**config.mk**
```make
export PLATFORM = ihp-sg13g2
export DESIGN_NAME = ser_arbiter
export DESIGN_NICKNAME = d
export VERILOG_FILES = /design/src/rtl/ser_arb_pkg.sv /design/src/rtl/rr_arbiter.sv /design/src/rtl/ser_arbiter.sv
export SDC_FILE = /design/constraint.sdc
export NUM_CORES = 1
export LEC_CHECK = 0
export BUFFER_PORTS_ARGS = -buffer_cell sg13g2_buf_4
export CAP_MARGIN = 20
export CORE_MARGIN = 22
export CORE_UTILIZATION = 55
export DETAILED_ROUTE_END_ITERATION = 16
export PLACE_DENSITY = 0.91
export SYNTH_ARGS = -nofsm -noshare
export SYNTH_HDL_FRONTEND = slang
export SYNTH_SLANG_ARGS = --single-unit
```
**constraint.sdc**
```tcl
create_clock -name clk_i -period 5.35 [get_ports clk_i]
set_input_delay 0.8025 -clock clk_i [delete_from_list [all_inputs] [get_ports clk_i]]
set_output_delay 0.8025 -clock clk_i [all_outputs]
set_load 0.01 [all_outputs]
```
**src/rtl/ser_arb_pkg.sv**
```systemverilog
// ser_arb_pkg: shared types and constants for the serializer arbiter.
package ser_arb_pkg;
    typedef enum logic [1:0] {IDLE, ISSUE, WAIT_START, WAIT_DONE} state_t;
    localparam logic [3:0] MOD_INV1 = 4'd1;
    localparam logic [3:0] MOD_INV2 = 4'd2;
    localparam int START_TIMEOUT = 2;
    function automatic logic is_inv(input logic [3:0] m);
        return (m == MOD_INV1) || (m == MOD_INV2);
    endfunction
endpackage

```
**src/rtl/rr_arbiter.sv**
```systemverilog
// rr_arbiter: picks the first request at or after ptr, wrapping, as one-hot and index.
module rr_arbiter #(
    parameter int N = 4,
    localparam int IW = $clog2(N)
) (
    input  logic [N-1:0]  req,
    input  logic [IW-1:0] ptr,
    output logic [N-1:0]  gnt,
    output logic [IW-1:0] idx
);
    int j;
    logic [IW-1:0] k;
    // Scan farthest offset first so the nearest request after ptr wins.
    always_comb begin
        gnt = '0;
        idx = '0;
        j = 0;
        k = '0;
        for (int i = N - 1; i >= 0; i--) begin
            j = (int'(ptr) + i) % N;
            k = IW'(j);
            if (req[k]) begin
                gnt = '0;
                gnt[k] = 1'b1;
                idx = k;
            end
        end
    end
endmodule

```
**src/rtl/ser_arbiter.sv**
```systemverilog
// ser_arbiter: one-entry holding register per channel, round-robin issue to a shared serializer.
module ser_arbiter
    import ser_arb_pkg::*;
#(
    parameter int CH_NUM = 4,
    parameter int DATA_W = 16
) (
    input  logic                             clk_i,
    input  logic                             rst_i,
    input  logic [CH_NUM-1:0][DATA_W-1:0]    req_data_i,
    input  logic [CH_NUM-1:0][3:0]           req_mod_i,
    input  logic [CH_NUM-1:0]                req_val_i,
    output logic [CH_NUM-1:0]                req_ready_o,
    output logic [DATA_W-1:0]                ser_data_o,
    output logic [3:0]                       ser_mod_o,
    output logic                             ser_val_o,
    input  logic                             ser_busy_i,
    output logic [$clog2(CH_NUM)-1:0]        grant_id_o,
    output logic                             drop_o
);
    localparam int IW = $clog2(CH_NUM);

    state_t state_q, state_d;
    logic [CH_NUM-1:0] full_q, inv, vld, gnt_oh, own_q;
    logic [CH_NUM-1:0][DATA_W-1:0] data_q;
    logic [CH_NUM-1:0][3:0] mod_q;
    logic [IW-1:0] ptr_q, gnt_idx;
    logic [1:0] cnt_q;
    logic timeout, take;

    always_comb begin
        inv = '0;
        for (int i = 0; i < CH_NUM; i++) inv[i] = full_q[i] && is_inv(mod_q[i]);
    end

    assign vld         = full_q & ~inv;
    assign take        = (state_q == IDLE) && (|vld);
    assign timeout     = (state_q == WAIT_START) && !ser_busy_i && (cnt_q == 2'(START_TIMEOUT - 1));
    assign req_ready_o = ~full_q;
    assign ser_val_o   = (state_q == ISSUE);
    assign drop_o      = (|inv) || timeout;

    rr_arbiter #(.N(CH_NUM)) u_rr (
        .req(vld),
        .ptr(ptr_q),
        .gnt(gnt_oh),
        .idx(gnt_idx)
    );

    always_comb begin
        state_d = state_q;
        case (state_q)
            IDLE:       state_d = take ? ISSUE : IDLE;
            ISSUE:      state_d = WAIT_START;
            WAIT_START: state_d = ser_busy_i ? WAIT_DONE : (timeout ? IDLE : WAIT_START);
            WAIT_DONE:  state_d = ser_busy_i ? WAIT_DONE : IDLE;
            default:    state_d = IDLE;
        endcase
    end

    always_ff @(posedge clk_i or posedge rst_i) begin
        if (rst_i) state_q <= IDLE;
        else state_q <= state_d;
    end

    always_ff @(posedge clk_i or posedge rst_i) begin
        if (rst_i) begin
            full_q     <= '0;
            data_q     <= '0;
            mod_q      <= '0;
            own_q      <= '0;
            ptr_q      <= '0;
            cnt_q      <= '0;
            grant_id_o <= '0;
            ser_data_o <= '0;
            ser_mod_o  <= '0;
        end else begin
            cnt_q <= (state_q == WAIT_START) ? cnt_q + 2'd1 : 2'd0;
            if (take) begin
                own_q      <= gnt_oh;
                grant_id_o <= gnt_idx;
                ser_data_o <= data_q[gnt_idx];
                ser_mod_o  <= mod_q[gnt_idx];
            end
            if (state_q == ISSUE)
                ptr_q <= (grant_id_o == IW'(CH_NUM - 1)) ? '0 : grant_id_o + IW'(1);
            // Invalid-mod words are released the cycle after they land, never arbitrated.
            for (int i = 0; i < CH_NUM; i++) begin
                if (req_val_i[i] && !full_q[i]) begin
                    full_q[i] <= 1'b1;
                    data_q[i] <= req_data_i[i];
                    mod_q[i]  <= req_mod_i[i];
                end else if (((state_q == ISSUE) && own_q[i]) || inv[i]) begin
                    full_q[i] <= 1'b0;
                end
            end
        end
    end
endmodule

```
==> results of run 1 <==
worst paths after layout:
check	start	cells past startpoint	to
min	cnt_q[0]$_DFF_PP0_	1	cnt_q[0]$_DFF_PP0_
min in group asynchronous	rst_i	2	data_q[23]$_DFFE_PP0P_
min reg2reg	cnt_q[0]$_DFF_PP0_	1	cnt_q[0]$_DFF_PP0_
max reg2reg	mod_q[2]$_DFFE_PP0P_	7	ser_data_o[5]$_DFFE_PP0P_
max	mod_q[2]$_DFFE_PP0P_	7	ser_data_o[5]$_DFFE_PP0P_
max in group asynchronous	rst_i	5	own_q[0]$_DFFE_PP0P_
flip-flops by register name, summed over array words and instances, names as in the netlist:
register    flops
cnt_q           2
data_q         64
full_q          4
grant_id_o      2
mod_q          16
own_q           4
ptr_q           2
ser_data_o     16
ser_mod_o       4
state_q         2
metal layers:
layer	up-vias	GRT usage, %
Metal5	-	0
Metal2	1694	25.2
Metal1	1778	-
Metal3	125	12.7
Metal4	2	0.0739
power breakdown:
| group | switching (W) | internal [W] |
|---|---|---|
| sequential | 0.000196 | 0.00178 |
| combinational | 0.000576 | 0.000911 |
| clock | 0.000269 | 0.000450 |
| total | 0.00104 | 0.00314 |
per-stage QoR:
stage          power [W]  instances
2_1_floorplan    0.00311        359
3_3_place_gp     0.00338        485
3_5_place_dp     0.00345        485
4_1_cts          0.00418        546
5_1_grt          0.00435        546
6_report         0.00418        546
layout by cell type (no fill, tap or decap), drive strengths merged:
cell type,Yosys,routed
buf,22,197
dfrbpq,116,116
mux2,103,103
mux4,20,20
inv,8,20
o21ai,18,18
nand2,13,13
a21oi,8,8
or2,8,8
nor2,7,7
nand2b,6,6
nor3,6,6
nor2b,5,5
xnor2,4,4
xor2,3,3
a22oi,3,3
a221oi,3,3
nand3,2,2
and2,2,2
and3,1,1
a21o,1,1
final cells by class:
| cell class | count | area [sq um] |
|---|---|---|
| clock buffers | 49 | 856 |
| fillers | 635 | 4810 |
| repair buffers | 148 | 1900 |
| multi-input cells | 213 | 3480 |
| inverters | 8 | 45.4 |
| flip-flops and latches | 116 | 5680 |
| clock inverters | 12 | 65.3 |
logic make-up after synthesis:
kind of cell | Yosys count | share of synthesized area (%)
buf+inv | 30 | 3.70
simple gates | 50 | 4.43
mux | 123 | 27.7
xor+xnor | 7 | 1.07
flops | 116 | 59.7
compound gates | 33 | 3.41
==> metrics.yaml, run 1 <==
nNetsFinal: 623
outcome: "finished, violations left"
rsz0062_at_grt: "no"
drv_fanout: 1
relSlewSlack_pct: 71.1
cap_violations: 0
synthTopCellsByCount: "dfrbpq_1 (116), mux2_1 (103), mux4_1 (20)"
cts_made_buffers: 49
io_buffers: 114
synth_most_common_cell: "dfrbpq_1"
dp_hpwl_um: 15200
crit_buf_inv: 1
io-pin-count: 115
syn_area_sq_um: 9510
crit_arrival_ps: 2750
drt_wl_total_um: 20300
fin_ws_ps: 2900
drive_above_1_share_pct: 30.0
syn_area_per_cell_sq_um: 26.5
cts_tree: "built"
ys_seq_elements: 116
drt-metal2-wl_um: 11300
hold_class: "reg2reg"
violations: "fanout limit"
drt_iter0_drc: 324
antenna_found_initial: 0
cts_sinks: 116
timing.final.max_slew_violations: 0
ys.flop_type: "dfrbpq_1"
wl_metal4_um: 852
r2r_setup_slack_ps: 2900
num_rows: 34
skew_ps: 9.13
drc: 0
hold_buffers: 0
grt_pass1_wl_um: 30900
synth_cells: 359
clockBufferDepth: 3
dr.pass1.iters: 4
wl_metal3_um: 8070
end_kind: "register"
clk_pin_slew_worst_paths_ps: 40
synth_top_area_share_pct: 59.7
cp_max_fo: 8
powerDensity_nw_per_um2: 348
ant_nets: 0
yosysWarnings: 1
design_area_sq_um: 12000
syn2layout_area_growth_pct: 26.5
synth_cell_types: 26
placed_area_sq_um: 11100
grt_pass1_vias: 3946
grt_max_degree: 17
vdd_ir_drop_max_uv: 7270
finalCriticalPeriod_ps: 2450
fin_crit_sh_pct: 45.9
tightest_slew_ps: 725
synth_nets: 446
track_usage_pct: 9.11
initial_core_util_pct: 56.5
tap_cells: 0
cpMostUsedCell: "o21ai_1"
via_count: 3599
cts_setup_buffers: 0
synth_area_leaders: "dfrbpq_1 (60%), mux2_1 (20%), mux4_1 (8.0%), o21ai_1 (1.7%), buf_8 (0.99%)"
max_stage_delay_ps: 630
startpoint_type: "register"
cts.repair.resized: 0
wl_per_cell_um: 37.1
fp.dieW_um: 176
required_ps: 5650
critPathSlowestCell: "a221oi_1"
leakagePower_nw: 420
root_buffer: "buf_4"
setup-tns-final_ps: 0
chipHeight_um: 176
fin_hold_ws_ps: 275
path_cells: "or2_1 > o21ai_1 > o21ai_1 > a221oi_1 > buf_1 > mux4_1 > mux2_1"
avgViaCountPerCell: 6.59
max_freq_ghz: 0.408
cts_htree_levels: 5
place_ws_ps: 2950
worstSetupPathType: "reg2reg"
top_layer_used: "Metal5"
n_antenna_cell: 0
ys_seq_area_share_pct: 59.7
finalSetupViolCount: 0
hold_violations: 0
place.gp.congestion: 0.543
clkLatencyLatePin_ps: 420
core_sq_um: 16800
fp.dieArea_sq_um: 30800
final_core_util_pct: 71.4
grt.overflow.total: 0
worst_path_dominant_cell_family: "compound AO/OA/AOI/OAI gates"
yosys.area.top_type: "dfrbpq_1"
No activity file was read; power rests on OpenSTA's default activity.
==> inputs of run 2 (changes only) <==
==> constraint.sdc (replaced) <==
create_clock -name clk_i -period 2.55 [get_ports clk_i]
set_input_delay 0.3825 -clock clk_i [delete_from_list [all_inputs] [get_ports clk_i]]
set_output_delay 0.3825 -clock clk_i [all_outputs]
set_load 0.01 [all_outputs]
==> metrics.yaml, run 2 (synthesized netlist as in run 1, its figures left out) <==
num_rows: 34
n_antenna_cell: 0
avgViaCountPerCell: 6.58
finalSetupViolCount: 0
final_cell_mix: "buf_4 (147), dfrbpq_1 (116), mux2_1 (103)"
leakagePower_nw: 417
required_ps: 2850
tightest_slew_ps: 516
cts_htree_levels: 5
wl_per_cell_um: 36.4
initial_core_util_pct: 56.5
hold_buffers: 0
violations: "fanout limit"
tap_cells: 0
clockBufferDepth: 3
skew_ps: 8.08
syn2layout_area_growth_pct: 26.9
end_kind: "register"
cp_max_fo: 8
finalCriticalPeriod_ps: 2000
final_common_cell: "buf_4"
rsz0062_at_grt: "no"
dpl.cell_count: 490
cts.repair.resized: 0
reg_top3: "data_q x64, mod_q x16, ser_data_o x16"
crit_arrival_ps: 2310
final-seq-area_sq_um: 5680
dr.pass1.iters: 4
drt_wl_total_um: 20100
ant_nets: 0
largest_register_ffs: 64
hold_class: "in2reg"
via_count: 3627
grt_max_degree: 17
clk_pin_slew_worst_paths_ps: 40
track_usage_pct: 8.97
wl_metal4_um: 723
cts_made_buffers: 49
core_sq_um: 16800
drc: 0
clkLatencyLatePin_ps: 430
setup-tns-final_ps: 0
cap_violations: 0
drt_iter0_drc: 234
powerDensity_nw_per_um2: 727
grt_pass1_wl_um: 30200
drive_above_1_share_pct: 30.3
cts_tree: "built"
root_buffer: "buf_4"
drt-metal2-wl_um: 11400
vdd_ir_drop_max_uv: 5760
hold_violations: 0
outcome: "finished, violations left"
place.gp.congestion: 0.541
num-fill-cells: 643
finalNonFillerCells: 551
dp_hpwl_um: 14800
io_buffers: 114
chipHeight_um: 176
startpoint_type: "register"
grt.overflow.total: 0
nNetsFinal: 628
fp.dieW_um: 176
fp.dieArea_sq_um: 30800
drv_fanout: 1
io-pin-count: 115
relSlewSlack_pct: 79.4
grt_pass1_vias: 3964
antenna_found_initial: 0
top_register: "data_q"
multi_input_area_sq_um: 3480
wl_metal3_um: 7890
timing.final.max_slew_violations: 0
fin_crit_sh_pct: 78.6
max_freq_ghz: 0.499
cts_setup_buffers: 0
worstSetupPathType: "reg2reg"
cts_sinks: 116
-- run 2: cell types whose count changed in the layout (fill, tap and decap cells not counted) --
cell / previous run / this run
buf_2: 0 / 2
inv_1: 19 / 18
inv_2: 1 / 2
buf_1: 34 / 37
-- run 2: routing by layer --
| layer | up-vias | share of wire [%] | global-route usage [%] |
|---|---|---|---|
| Metal5 | - | 0.055 | 0 |
| Metal4 | 2 | 3.6 | 0.281 |
| Metal3 | 96 | 39 | 12.3 |
| Metal2 | 1734 | 57 | 24.8 |
| Metal1 | 1795 | - | - |
-- run 2: final timing paths --
check | startpoint | cells after the start | slack, ps | to
max in group asynchronous | rst_i | 5 | 1620 | data_q[43]$_DFFE_PP0P_
min in group asynchronous | rst_i | 2 | 210 | ser_data_o[9]$_DFFE_PP0P_
worst min-delay path | req_data_i[63] | 2 | 150 | data_q[63]$_DFFE_PP0P_
worst max-delay path | mod_q[4]$_DFFE_PP0P_ | 6 | 550 | ser_data_o[2]$_DFFE_PP0P_
worst max register to register | mod_q[4]$_DFFE_PP0P_ | 6 | 550 | ser_data_o[2]$_DFFE_PP0P_
worst min register to register | cnt_q[0]$_DFF_PP0_ | 1 | 270 | cnt_q[0]$_DFF_PP0_
-- run 2: metrics by stage --
stage,instance area (sq um),util (%),setup WS (ps),hold slack (ps),power (W)
5_1_grt,12100,71.7,406,110,0.00911
3_3_place_gp,11100,66.2,724,254,0.00707
4_1_cts,12100,71.7,553,131,0.00877
6_report,12100,71.7,546,148,0.00877
2_1_floorplan,9510,-,943,242,0.00652
3_5_place_dp,11100,66.2,602,266,0.00721
-- run 2: cell type report --
| cell class | instances | area share [%] |
|---|---|---|
| Clock buffer | 49 | 7.09 |
| Timing Repair Buffer | 153 | 16.1 |
| Inverter | 8 | 0.391 |
| Clock inverter | 12 | 0.541 |
| Multi-Input combinational cell | 213 | 28.8 |
| Sequential cell | 116 | 47.1 |
-- run 2: power breakdown --
group / switching [W] / internal [W] / total (W)
Clock: 0.000572 / 0.000944 / 0.00152
Combinational: 0.00121 / 0.00191 / 0.00312
Sequential: 0.000406 / 0.00373 / 0.00414
Total: 0.00219 / 0.00659 / 0.00877
-- run 2: critical path, cell delays in order (launching register included) --
cell and delay [ps]:
dfrbpq_1 210, xnor2_1 150, o21ai_1 340, nand2_1 230, o21ai_1 470, buf_1 300, mux2_1 210
